[config.mk]
export PLATFORM = ihp-sg13g2
export DESIGN_NAME = rpn_alu_sequencer
export DESIGN_NICKNAME = d
export VERILOG_FILES = /design/src/rtl/rpn_alu_sequencer.sv
export SDC_FILE = /design/constraint.sdc
export NUM_CORES = 1
export LEC_CHECK = 0
export BUFFER_PORTS_ARGS = -buffer_cell sg13g2_buf_2
export CORE_MARGIN = 24
export CORE_UTILIZATION = 53
export DETAILED_ROUTE_END_ITERATION = 16
export GPL_TIMING_DRIVEN = 0
export PLACE_DENSITY = 0.78
export SLEW_MARGIN = 20
export SYNTH_ARGS = -nofsm -noshare
export SYNTH_HDL_FRONTEND = slang
export SYNTH_SLANG_ARGS = --single-unit
[constraint.sdc]
create_clock -name clk -period 1.2 [get_ports clk]
set_input_delay 0 -clock clk [delete_from_list [all_inputs] [get_ports clk]]
set_output_delay 0 -clock clk [all_outputs]
set_load 0.03 [all_outputs]
[src/rtl/rpn_alu_sequencer.sv]
// Reverse-Polish token sequencer: keeps an operand stack and drives a shared int/float arithmetic unit.
// Optional build macro RPN_HI_PUSH_EN: integer mul/div also pushes alu_outh beneath alu_out.
module rpn_alu_sequencer #(
  parameter int N       = 32,
  parameter int DEPTH   = 8,
  parameter int ALU_LAT = 1
) (
  input  logic                       clk,
  input  logic                       rst_n,
  input  logic                       tok_valid,
  output logic                       tok_ready,
  input  logic [1:0]                 tok_cmd,
  input  logic [N-1:0]               tok_data,
  input  logic [1:0]                 tok_s,
  input  logic                       tok_float,
  output logic [N-1:0]               alu_a,
  output logic [N-1:0]               alu_b,
  output logic [1:0]                 alu_s,
  output logic                       alu_float,
  input  logic [N-1:0]               alu_out,
  input  logic [N-1:0]               alu_outh,
  input  logic                       alu_car,
  output logic [N-1:0]               top,
  output logic [$clog2(DEPTH+1)-1:0] depth,
  output logic                       car_flag,
  output logic [N-1:0]               hi_word,
  output logic                       err,
  input  logic                       err_clr
);
  localparam int DW = $clog2(DEPTH + 1);
  localparam int AW = $clog2(DEPTH);
  localparam int CW = $clog2(ALU_LAT + 1);
  localparam logic [DW-1:0] FULL = DW'(DEPTH);
  localparam logic [DW-1:0] ONE  = DW'(1);
  localparam logic [DW-1:0] TWO  = DW'(2);
  localparam logic [CW-1:0] LAT  = CW'(ALU_LAT);

  typedef enum logic {IDLE, EXEC} state_t;
  typedef enum logic [1:0] {
    CMD_PUSH  = 2'b00,
    CMD_OP    = 2'b01,
    CMD_POP   = 2'b10,
    CMD_CLEAR = 2'b11
  } cmd_t;

  state_t        r_state, w_state_nxt;
  logic [CW-1:0] r_cnt;
  logic [DW-1:0] r_depth, w_depth_nxt;
  logic [N-1:0]  r_stack [DEPTH];
  logic [N-1:0]  r_alu_a, r_alu_b, r_hi;
  logic [1:0]    r_alu_s;
  logic          r_alu_float, r_car, r_err;

  logic          w_accept, w_push, w_err_set, w_load_ops, w_sample;
  logic          w_int_addsub, w_int_muldiv;
  logic [N-1:0]  w_push_data;
  logic [AW-1:0] w_push_addr, w_top_idx, w_second_idx;
`ifdef RPN_HI_PUSH_EN
  logic          r_hi_pend, w_hi_pend_set;
  logic [N-1:0]  r_lo_hold;
`endif

  assign w_accept     = tok_valid && (r_state == IDLE);
  assign w_int_addsub = !r_alu_float && !r_alu_s[1];
  assign w_int_muldiv = !r_alu_float && r_alu_s[1];
  assign w_push_addr  = AW'(r_depth);
  assign w_top_idx    = AW'(r_depth - ONE);
  assign w_second_idx = AW'(r_depth - TWO);

  // NOTE: every signal driven here gets a default first, so no path can infer a latch.
  always_comb begin
    w_state_nxt = r_state;
    w_depth_nxt = r_depth;
    w_push      = 1'b0;
    w_push_data = alu_out;
    w_err_set   = 1'b0;
    w_load_ops  = 1'b0;
    w_sample    = 1'b0;
`ifdef RPN_HI_PUSH_EN
    w_hi_pend_set = 1'b0;
`endif
    unique case (r_state)
      IDLE: if (w_accept) begin
        unique case (cmd_t'(tok_cmd))
          CMD_PUSH: begin
            if (r_depth == FULL) w_err_set = 1'b1;
            else begin
              w_push      = 1'b1;
              w_push_data = tok_data;
            end
          end
          CMD_POP: begin
            if (r_depth == '0) w_err_set = 1'b1;
            else               w_depth_nxt = r_depth - ONE;
          end
          CMD_CLEAR: w_depth_nxt = '0;
          CMD_OP: begin
            if (r_depth < TWO) w_err_set = 1'b1;
            else begin
              w_load_ops  = 1'b1;
              w_depth_nxt = r_depth - TWO;
              w_state_nxt = EXEC;
            end
          end
        endcase
      end
      EXEC: begin
`ifdef RPN_HI_PUSH_EN
        // Second half of a mul/div result: the low word held from the sampling cycle.
        if (r_hi_pend) begin
          w_push      = 1'b1;
          w_push_data = r_lo_hold;
          w_state_nxt = IDLE;
        end else if (r_cnt == CW'(1)) begin
          w_sample = 1'b1;
          w_push   = 1'b1;
          if (w_int_muldiv) begin
            w_push_data   = alu_outh;
            w_hi_pend_set = 1'b1;
          end else begin
            w_state_nxt = IDLE;
          end
        end
`else
        if (r_cnt == CW'(1)) begin
          w_sample    = 1'b1;
          w_push      = 1'b1;
          w_state_nxt = IDLE;
        end
`endif
      end
    endcase
    if (w_push) w_depth_nxt = r_depth + ONE;
  end

  // NOTE: stack storage carries no reset; depth alone decides which entries are live.
  always_ff @(posedge clk) begin
    if (w_push) r_stack[w_push_addr] <= w_push_data;
  end

  // NOTE: state registers use non-blocking assignment so every register sees pre-edge values.
  always_ff @(posedge clk or negedge rst_n) begin
    if (!rst_n) begin
      r_state     <= IDLE;
      r_cnt       <= '0;
      r_depth     <= '0;
      r_alu_a     <= '0;
      r_alu_b     <= '0;
      r_alu_s     <= '0;
      r_alu_float <= 1'b0;
      r_car       <= 1'b0;
      r_hi        <= '0;
      r_err       <= 1'b0;
`ifdef RPN_HI_PUSH_EN
      r_hi_pend   <= 1'b0;
      r_lo_hold   <= '0;
`endif
    end else begin
      r_state <= w_state_nxt;
      r_depth <= w_depth_nxt;
      if (w_load_ops) begin
        r_cnt       <= LAT;
        r_alu_a     <= r_stack[w_second_idx];
        r_alu_b     <= r_stack[w_top_idx];
        r_alu_s     <= tok_s;
        r_alu_float <= tok_float;
      end else if (r_state == EXEC && r_cnt != CW'(1)) begin
        r_cnt <= r_cnt - CW'(1);
      end
      if (w_sample && w_int_addsub) r_car <= alu_car;
      if (w_sample && w_int_muldiv) r_hi  <= alu_outh;
      // A same-cycle error wins over the clear request.
      if (w_err_set)    r_err <= 1'b1;
      else if (err_clr) r_err <= 1'b0;
`ifdef RPN_HI_PUSH_EN
      r_hi_pend <= w_hi_pend_set;
      if (w_hi_pend_set) r_lo_hold <= alu_out;
`endif
    end
  end

  assign tok_ready = (r_state == IDLE);
  assign alu_a     = r_alu_a;
  assign alu_b     = r_alu_b;
  assign alu_s     = r_alu_s;
  assign alu_float = r_alu_float;
  assign top       = (r_depth == '0) ? '0 : r_stack[w_top_idx];
  assign depth     = r_depth;
  assign car_flag  = r_car;
  assign hi_word   = r_hi;
  assign err       = r_err;

endmodule

# After elaboration in Yosys (flattened, before gate mapping)
# Memory sizes are Yosys's and may differ from the RTL's. A register that Yosys moved wholly into a read port is not among the register bits.
# Index checks and enable logic that the tools add are counted.
[totals]
ramBits = 256
mem_count = 1
word_cells = 75
reg_bits = 75
mem_bits_ro = 0
inputBits = 106
latch_bits = 0
output_inout_bits = 138
[classes]
n_reduce_logical = 16
mul = 0
shift = 0
muxes = 35
magnitude_cmp = 1
addsub = 4
n_div = 0
eq_ne = 7
bitwise_logic = 2
[memory_table]
columns = ["name", "words", "width", "rd", "rd_ports_with_merged_regs", "write_ports", "line", "source"]
rows = [
  ["r_stack", 8, 32, 2, 1, 1, "49", "logic [N-1:0] r_stack [DEPTH];"],
]
[ops]
columns = ["cell", "n"]
rows = [
  ["two-way mux 32 bit", 5],
  ["two-way mux 1 bit", 21],
  ["two-way mux 4 bit", 5],
  ["one-hot mux 4 bit (3 select lines)", 1],
  ["logical AND 1 bit", 6],
  ["!= test 3 bit, second input constant", 2],
  ["nonzero test 2 bit", 3],
  ["AND reduction 5 bit", 1],
  ["adder 4 x 1 -> 4 bit, second input constant", 1],
  ["equality test 2 bit, second input constant", 2],
  ["equality test 4 bit, second input constant", 1],
  ["zero test 4 bit", 1],
  ["< comparator 4 x 2 -> 1 bit, second input constant", 1],
  ["one-hot mux 1 bit (2 select lines)", 2],
  ["nonzero test 4 bit", 1],
  ["subtractor 4 x 1 -> 4 bit, second input constant", 1],
  ["subtractor 4 x 2 -> 4 bit, second input constant", 1],
  ["zero test 1 bit", 3],
  ["one-hot mux 1 bit (3 select lines)", 1],
  ["equality test 2 x 1 -> 1 bit, second input constant", 1],
  ["zero test 2 bit", 1],
  ["!= test 2 x 1 -> 1 bit, second input constant", 1],
  ["NOT 1 bit", 2],
  ["subtractor 1 bit, second input constant", 1],
]

# Logic depth before layout (Yosys ltp)
# Gate-level depths: netlist of run 1.
[logic_depth]
word_depth = 7
ltp_mapped = 12
ltp_nobuf = 6

# Least setup slack after synthesis of run 1
# Ideal clock, no wire load.
[synth_timing]
path_type = "flip-flop to flip-flop"
start = "reg r_depth[1], in the netlist depth[1]"
end = "reg r_alu_b[3], in the netlist alu_b[3] (read register of r_stack)"
t_arrival_ns = 1.164
setup_time_ns = 0.122
path_buffers = 3
synth_period_minus_slack_ns = 1.287
t_required_ns = 1.078
slack_ns = -0.087
path_stages_with_launch = 8
path_cell_list = "dfrbpq_1 -> buf_8 -> buf_4 -> buf_2 -> mux2_1 -> a221oi_1 -> a21oi_1 -> mux2_1"
[synth_via]
elab_chain_len = 5
elab_cells_between_ends = 7
classes_between = "add/sub: 1; order compare: 1; mux: 4; memory: 1"
[synth_lines]
columns = ["element", "line", "source"]
rows = [
  ["start, declared", "48", "logic [DW-1:0] r_depth, w_depth_nxt;"],
  ["start signal, assigned", "160", "r_depth <= w_depth_nxt;"],
  ["< comparator 4 x 2 -> 1 bit", "98", "if (r_depth < TWO) w_err_set = 1'b1;"],
  ["two-way mux 1 bit", "98", ""],
  ["two-way mux 1 bit", "84", "unique case (cmd_t'(tok_cmd))"],
  ["two-way mux 1 bit", "83", "IDLE: if (w_accept) begin"],
  ["two-way mux 1 bit", "82", "unique case (r_state)"],
  ["end, declared", "50", "logic [N-1:0] r_alu_a, r_alu_b, r_hi;"],
]
# Parallel ways exist; a longest one is shown, timed or not.
# A chain may end at the register's enable or synchronous reset.

# Final worst setup path of run 1
[layout_timing]
start = "reg r_depth[0], in the netlist depth[0]"
end = "out top[26]"
[layout_via]
elab_chain_len = 3
elab_cells_between_ends = 4
classes_between = "add/sub: 1; mux: 1; reduce/logical: 1; memory: 1"
[layout_lines]
columns = ["element", "line", "source"]
rows = [
  ["subtractor 4 x 1 -> 4 bit", "-", ""],
  ["memory (8 x 32 bit)", "-", ""],
  ["two-way mux 32 bit *", "187", "assign top = (r_depth == '0) ? '0 : r_stack[w_top_idx];"],
  ["end, declared", "23", "output logic [N-1:0] top,"],
]
# Mark *: on every way between the ends. The rest lies on a longest branch, timed or not.

==> results of run 1 <==
==> cells in the final DEF, fill, tap and decap left out, types with 56 or more instances in the layout <==
master	count
buf_2	269
dlygate4sd3_1	81
nor2_1	152
mux2_1	125
tiehi	256
nor2_2	130
buf_4	75
dfrbpq_1	359
nand2_1	56
buf_16	165
buf_1	147
buf_8	179
a21oi_2	282
o21ai_1	79
a22oi_1	111
nor2b_2	57
==> what timing repair did <==
action,in CTS,in global routing
resized for setup,662,307
pin swaps,75,151
endpoints found under the setup margin,391,401
hold buffers,80,1
endpoints found under the hold margin,283,3
setup buffers,94,122
==> through the flow <==
step                hold WS (ps)  utilization  setup slack [ps]  instances  setup TNS, ps
CTS                        0.189        0.757              -460       2666         -94870
global placement             163        0.602              -513       2285        -136680
detailed placement           170        0.619             -1590       2444        -498470
floorplan                   95.6            -             -81.8       2044         -18680
finish                      13.9        0.806              -576       2769        -165630
global route               -2.45        0.806              -674       2769        -192280
==> state kept, by name, summed over array words and instances, names as in the netlist <==
name and cells:
alu_s 2, alu_float 1, r_state 1, alu_a 32
hi_word 32, r_stack 256, depth 4, err 1
alu_b 32, r_cnt 1, car_flag 1
==> layer usage <==
metal | vias to the layer above | routed length (um) | GRT usage
Metal1 | 8364 | - | -
Metal2 | 10300 | 59100 | 0.386
Metal3 | 2635 | 58100 | 0.258
Metal4 | 270 | 27400 | 0.0525
Metal5 | - | 3050 | 0.00437
==> power breakdown <==
group | total [W] | switching [W] | internal (W)
Combinational | 0.0370 | 0.0198 | 0.0172
Clock | 0.0104 | 0.00398 | 0.00645
Sequential | 0.0281 | 0.00375 | 0.0243
==> kinds of logic after synthesis <==
kind of cell	count (synthesis)
multiplexers	151
flip-flops	363
AO/OA/AOI/OAI	555
AND/OR/NAND/NOR	502
buffers and inverters	214
other	1
XOR/XNOR	3
==> cell type report <==
type / instances / area (um^2)
plain buffers: 179 / 4270
inverters: 23 / 142
flip-flops and latches: 363 / 17800
fillers: 1793 / 12600
repair buffers: 679 / 10900
tie cells: 256 / 1860
multi-input cells: 1211 / 15000
clock buffers: 58 / 2430
==> worst max path at each step <==
stage	endpoint	slack [ps]	cells past startpoint
6_report	top[26]	-580	11
5_1_grt	r_stack[7][29]	-670	14
4_1_cts	top[13]	-460	11
3_5_place_dp	r_stack[3][11]	-1590	14
3_3_place_gp	alu_a[8]	-510	1
2_1_floorplan	r_stack[3][23]	-80	12
==> tightest hold or removal path: cells and delay by family <==
family	cells	cell delay (ps)
AO/OA/AOI/OAI	2	100
AND/OR/NAND/NOR	1	80
buffers and inverters	2	150
==> results_dict.tcl, run 1 <==
set metrics [dict create \
    outcome "finished, violations left" \
    violations "negative setup slack" \
    synth_xor_xnor_area_share 0.00124 \
    finalSetupViolCount 398 \
    final_area_mm2 0.0524 \
    synth_ff_type "dfrbpq_1" \
    hold_path_depth 5 \
    holdPathEnd "r_stack[5][21]" \
    cp-end-kind "output pin" \
    finalWorstSetupSlack_ps -576 \
    io_buffer_count 241 \
    avgSynthCellArea_um2 19.6 \
    hp-start "alu_out[21]" \
    powerDensity_mw_per_mm2 1440 \
    fmax_mhz 563 \
    maxCapViolations 0 \
    worstPathArrival_ps 1780 \
    die_h_um 305 \
    tightest_slew_ps 411 \
    finClkSkew_ps 15.0 \
    period_needed_ps 1780 \
    antenna_found_initial 0 \
    layout-drive-gt1-share 0.424 \
    yosysSeqAreaShare 0.507 \
    clk_pin_slew_ps 30 \
    yosys_warnings 1 \
    grt_max_degree 11 \
    yosysUniqueCellTypes 33 \
    worstSkewPairLatency_ps 340 \
    cts_buffers 55 \
    ant_nets 0 \
    r2r_setup_slack_ps -570 \
    nNetsFinal 2874 \
    path_buf_inv 8 \
    gp_congestion 0.600 \
    rsz0062_at_grt "yes" \
    synth_top_area_frac 0.507 \
    fin_crit_sh 1.48 \
    netlist_instances 1789 \
    n_antenna_cell 0 \
    wl_per_cell_um 53.3 \
    grt_pass1_vias 18700 \
    synth_comb_area_leader "compound AO/OA/AOI/OAI gates" \
    critical_path.startpoint "depth[0]" \
    critPathTopFamily "buffers and inverters" \
    maxSlewViolCount 0 \
    initial_core_util 0.539 \
    tritoncts "done" \
    drc_errors 0 \
    placed_area_mm2 0.0403 \
    dieArea_mm2 0.0931 \
    ys_top_cells_by_area "dfrbpq_1 (51%), a21oi_2 (9.6%), mux2_1 (6.5%)" \
    finalHoldViolCount 0 \
    rr_startpoint "depth[0]" \
    synthSimpleGateAreaFrac 0.118 \
    leakagePower_nw 1530 \
    synth_top_area_cell "dfrbpq_1" \
    synth_most_common_cell "dfrbpq_1" \
    cts_sinks 363 \
    ir_worst_vdd_uv 33600 \
    reg2reg_depth 10 \
    worst_r2r_endpoint "depth[2]" \
    synthTopCellsByCount "dfrbpq_1 (363), nor2_1 (280), a21oi_2 (231)" \
    hpwl_um 82800 \
    path_cells "buf_16 -> buf_1 -> nor3_2 -> buf_8 -> buf_16 -> nor2b_1 -> buf_4 -> buf_4 -> buf_8 -> nor2_1 -> buf_2" \
    routed_wl_um 148000 \
    io_pins 244 \
    avgViaCountPerCell 7.80 \
    htree_levels 3 \
    cts-root-buf "buf_8" \
    clockBufferDepth 3 \
    well_tap_count 0 \
    core-area_mm2 0.0650 \
    ys_ff_latch 363 \
    totalPowerFinal_w 0.0755 \
    grt_usage 0.171 \
    area_growth_pct 49.6 \
    crit_required_ps 1200 \
    vias 21600 \
    hold_path_class "input pin to flip-flop" \
    first_iter_violations 3069 \
    slew-limit-headroom 0.836 \
    muxShareOfSynthArea 0.0930 \
    firstDrtPassIters 6 \
    cp_slowest_cell "dfrbpq_2" \
    crit_fanout 8 \
    synth-compound-area-share 0.192 \
    syn_area_mm2 0.0351 \
    fanout_violations 0 \
    critPathKind "flip-flop to output pin" \
    die_x_um 305 \
    rows 67 \
    start_kind "flip-flop" \
    grt_pass1_wl_um 174000 \
    grt_overflow 0 \
    cpPeakStageDelay_ps 210 \
]
Note: power is estimated with default switching activity, not from simulation.
==> run 2, diff against run 1 <==
Settings changed: SKIP_CTS_REPAIR_TIMING from default to 1.
==> results_dict.tcl, run 2 (synthesis results as in run 1) <==
set metrics [dict create \
    outcome "finished, violations left" \
    violations "negative setup slack" \
    wl_metal4_um 20700 \
    die_x_um 305 \
    tightest_slew_ps 338 \
    finalHoldViolCount 0 \
    worstSkewPairLatency_ps 340 \
    placed_area_mm2 0.0403 \
    initial_core_util 0.539 \
    wl_metal3_um 53700 \
    start_kind "flip-flop" \
    wirelength_metal2_um 54400 \
    fillers 2015 \
    grt_overflow 0 \
    crit_required_ps 1380 \
    routed_wl_um 130000 \
    final_cell_mix "dfrbpq_1 (360), a21oi_2 (275), buf_2 (268)" \
    slew-limit-headroom 0.865 \
    largest_reg_flops 256 \
    regMostFlops "r_stack" \
    finClkSkew_ps 19.8 \
    htree_levels 3 \
    n_antenna_cell 0 \
    leakagePower_nw 1550 \
    rows 67 \
    fmax_mhz 568 \
    nNetsFinal 2837 \
    maxCapViolations 0 \
    holdPathEnd "r_stack[5][21]" \
    holdWs_ps 25.2 \
    hp-start "alu_out[21]" \
    r2r_setup_slack_ps -560 \
    firstDrtPassIters 5 \
    dp_slack_ps -1590 \
    io_pins 244 \
    powerDensity_mw_per_mm2 1440 \
    hold_path_depth 5 \
    fanout_violations 0 \
    ir_worst_vdd_uv 16100 \
    rsz0062_at_grt "yes" \
    vias 20400 \
    grt_usage 0.145 \
    fin_crit_sh 1.47 \
    cp-end-kind "flip-flop" \
    worst_r2r_endpoint "r_stack[0][24]" \
    clockBufferDepth 3 \
    path_cells "buf_8 -> nand2b_2 -> buf_8 -> or3_1 -> buf_8 -> buf_1 -> o21ai_1 -> nand2_1 -> buf_4 -> buf_8 -> buf_4 -> buf_2 -> o21ai_1" \
    clk_pin_slew_ps 30 \
    io_buffer_count 241 \
    rr_startpoint "r_state" \
    layout_commonest_cell "dfrbpq_1" \
    reg2reg_depth 13 \
    avgViaCountPerCell 7.45 \
    antenna_found_initial 0 \
    die_h_um 305 \
    hpwl_um 82800 \
    area_growth_pct 45.5 \
    grt_max_degree 11 \
    finalSetupViolCount 401 \
    hold_path_class "input pin to flip-flop" \
    cts_buffers 55 \
    grt_pass1_vias 16700 \
    final_area_mm2 0.0510 \
    tritoncts "done" \
    crit_fanout 8 \
    cts_sinks 363 \
    grt_pass1_wl_um 148000 \
    well_tap_count 0 \
    cpPeakStageDelay_ps 180 \
    drc_errors 0 \
    cp_slowest_cell "dfrbpq_1" \
    critPathKind "flip-flop to flip-flop" \
    maxSlewViolCount 0 \
    gp_congestion 0.600 \
    worstPathArrival_ps 1940 \
    first_iter_violations 2639 \
    period_needed_ps 1760 \
    crit_top_cell "buf_8" \
    wl_per_cell_um 47.7 \
    dieArea_mm2 0.0931 \
    finalWorstSetupSlack_ps -560 \
    ant_nets 0 \
    layout-drive-gt1-share 0.407 \
    cts-root-buf "buf_8" \
    core-area_mm2 0.0650 \
]
run 2: cell types whose count changed in the layout (fill, tap and decap cells not counted), moves of 14 or more:
cell / change
buf_1: -32
buf_16: -35
buf_4: +14
buf_8: +18
nor2_1: +46
nor2_2: -46
run 2: metrics by stage:
stage          setup TNS (ps)  power (W)   util  cells
2_1_floorplan          -18680     0.0411      -   2044
3_3_place_gp          -136680     0.0489  0.602   2285
3_5_place_dp          -498470     0.0504  0.619   2444
4_1_cts               -513480     0.0605  0.657   2502
5_1_grt               -183820     0.0754  0.784   2732
6_report              -165170     0.0736  0.784   2732
run 2: area by class of cell:
| class | instances | area (um^2) | share of cell area |
|---|---|---|---|
| Tie cell | 256 | 1860 | 0.0364 |
| Multi-Input combinational cell | 1211 | 14800 | 0.290 |
| Inverter | 23 | 140 | 0.00274 |
| Buffer | 186 | 4080 | 0.0799 |
| Sequential cell | 363 | 17800 | 0.349 |
| Clock buffer | 58 | 2430 | 0.0477 |
| Timing Repair Buffer | 635 | 9900 | 0.194 |
run 2: worst max path at each step:
stage	start	end	cells after the start
after floorplan	r_state	r_stack[3][23]	12
after global placement	rst_n	alu_a[8]	1
after detailed placement	depth[0]	r_stack[3][11]	14
after CTS	depth[0]	top[13]	12
after global routing	depth[1]	top[22]	11
final	r_state	r_stack[0][24]	13
run 2: layer usage:
layer   up-vias  GRT usage  part of all wire
Metal1     8297          -                 -
Metal2     9784      0.323              0.42
Metal3     2160      0.243              0.41
Metal4      125     0.0204              0.16
Metal5        -    0.00173             0.011
run 2: critical path: cells and delay by family, from the launching register on:
kind | cells | cell delay (ps)
simple gates | 3 | 370
flops | 1 | 180
compound gates | 2 | 300
buf+inv | 8 | 770
run 2: power breakdown:
group | total, W | internal [W] | switching, W
sequential | 0.0276 | 0.0243 | 0.00330
clock | 0.0103 | 0.00645 | 0.00384
combinational | 0.0357 | 0.0174 | 0.0183
==> run 3, diff against run 2 <==
Settings changed: CORE_UTILIZATION 53 to 40, PLACE_DENSITY 0.78 to 0.62.
==> results_dict.tcl, run 3 (synthesis results as in run 1) <==
set metrics [dict create \
    outcome "finished, violations left" \
    violations "negative setup slack" \
    crit_top_cell "buf_16" \
    rsz0062_at_grt "yes" \
    worstSkewPairLatency_ps 280 \
    powerDensity_mw_per_mm2 1380 \
    start_kind "flip-flop" \
    critical_path.startpoint "depth[0]" \
    tritoncts "done" \
    ir_worst_vdd_uv 39000 \
    grt_usage 0.122 \
    die_h_um 344 \
    firstDrtPassIters 5 \
    nNetsFinal 2825 \
    ant_nets 0 \
    tightest_slew_ps 375 \
    core-area_mm2 0.0861 \
    wl_per_cell_um 45.1 \
    path_cells "buf_16 -> buf_16 -> buf_16 -> buf_16 -> buf_16 -> buf_16 -> buf_2 -> buf_16 -> a221oi_1 -> a21oi_2 -> nor2b_2 -> buf_8" \
    cpPeakStageDelay_ps 220 \
    largest_reg_flops 256 \
    vias 18400 \
    layoutNonFillerInstCount 2720 \
    hold_path_class "input pin to flip-flop" \
    cp_slowest_cell "dfrbpq_2" \
    initial_core_util 0.407 \
    hp-start "tok_data[12]" \
    maxCapViolations 0 \
    clockBufferDepth 3 \
    holdWs_ps 34.6 \
    die_x_um 344 \
    period_needed_ps 1670 \
    gp_congestion 0.559 \
    wirelength_metal2_um 54900 \
    fanout_violations 0 \
    fin_crit_sh 1.39 \
    io_buffer_count 241 \
    slew-limit-headroom 0.850 \
    routed_wl_um 123000 \
    final_cell_mix "dfrbpq_1 (359), a21oi_2 (285), buf_2 (270)" \
    drc_errors 0 \
    finalHoldViolCount 0 \
    finalWorstSetupSlack_ps -465 \
    finClkSkew_ps 7.02 \
    wl_metal4_um 10800 \
    critPathKind "flip-flop to output pin" \
    multi_input_area_mm2 0.0150 \
    fillers 4043 \
    area_growth_pct 48.2 \
    seq_area_mm2 0.0178 \
    n_antenna_cell 0 \
    dieArea_mm2 0.118 \
    cts_buffers 55 \
    layout-drive-gt1-share 0.423 \
    htree_levels 3 \
    rr_startpoint "depth[0]" \
    first_iter_violations 1762 \
    grt_pass1_vias 16800 \
    antenna_found_initial 0 \
    dp_cells 2444 \
    cp-end-kind "output pin" \
    grt_pass1_wl_um 155000 \
    regMostFlops "r_stack" \
    worstPathArrival_ps 1670 \
    leakagePower_nw 2750 \
    maxSlewViolCount 0 \
    io_pins 244 \
    cts-root-buf "buf_16" \
    rows 77 \
    well_tap_count 0 \
    avgViaCountPerCell 6.78 \
    clk_pin_slew_ps 30 \
    crit_required_ps 1200 \
    finalSetupViolCount 365 \
    hpwl_um 88300 \
    cts_sinks 363 \
    fmax_mhz 601 \
    crit_fanout 7 \
    wl_metal3_um 56200 \
    grt_overflow 0 \
    layout_commonest_cell "dfrbpq_1" \
    grt_max_degree 9 \
]
-- run 3: through the flow --
stage          instance area [um^2]  setup TNS, ps  power (W)  worst slack [ps]   util
6_report                      52000        -126250     0.0719              -465  0.604
5_1_grt                       52000        -151410     0.0742              -606  0.604
4_1_cts                       42900        -541300     0.0617             -1950  0.499
3_5_place_dp                  40300        -517050     0.0509             -1640  0.468
3_3_place_gp                  39100        -145150     0.0496              -560  0.455
2_1_floorplan                 36900         -18680     0.0411             -81.8      -
-- run 3: where the power goes --
part	internal, W	switching [W]
registers	0.0243	0.00305
clock network	0.00703	0.00383
logic	0.0166	0.0170
total	0.0479	0.0239
-- run 3: worst max-delay path: cells and delay by family (launching register included) --
| family | cells | cell delay (ps) |
|---|---|---|
| buffers and inverters | 9 | 720 |
| and+or+nand+nor | 1 | 120 |
| AOI/OAI and AO/OA | 2 | 300 |
| DFF | 1 | 220 |
-- run 3: cell type report --
class	instances	area share
inverter	23	0.00265
timing repair buffer	624	0.193
buffer	185	0.0868
sequential	363	0.342
clock buffer	58	0.0506
multi-input combinational	1211	0.288
tie	256	0.0358
-- run 3: worst paths after layout --
| kind | to | slack, ps | cells after the start |
|---|---|---|---|
| max | top[6] | -470 | 12 |
| min | r_stack[1][12] | 30 | 4 |
| max reg2reg | alu_a[31] | -460 | 13 |
| min reg2reg | alu_b[27] | 280 | 2 |
| max in group asynchronous | alu_b[28] | 290 | 4 |
| min in group asynchronous | alu_a[9] | 80 | 1 |
-- run 3: per-layer routing --
layer | up-vias | GRT usage | part of all wire
Metal1 | 8280 | - | -
Metal2 | 8965 | 0.267 | 0.45
Metal3 | 1150 | 0.212 | 0.46
Metal4 | 52 | 0.0141 | 0.088
Metal5 | - | 0.00188 | 0.0068
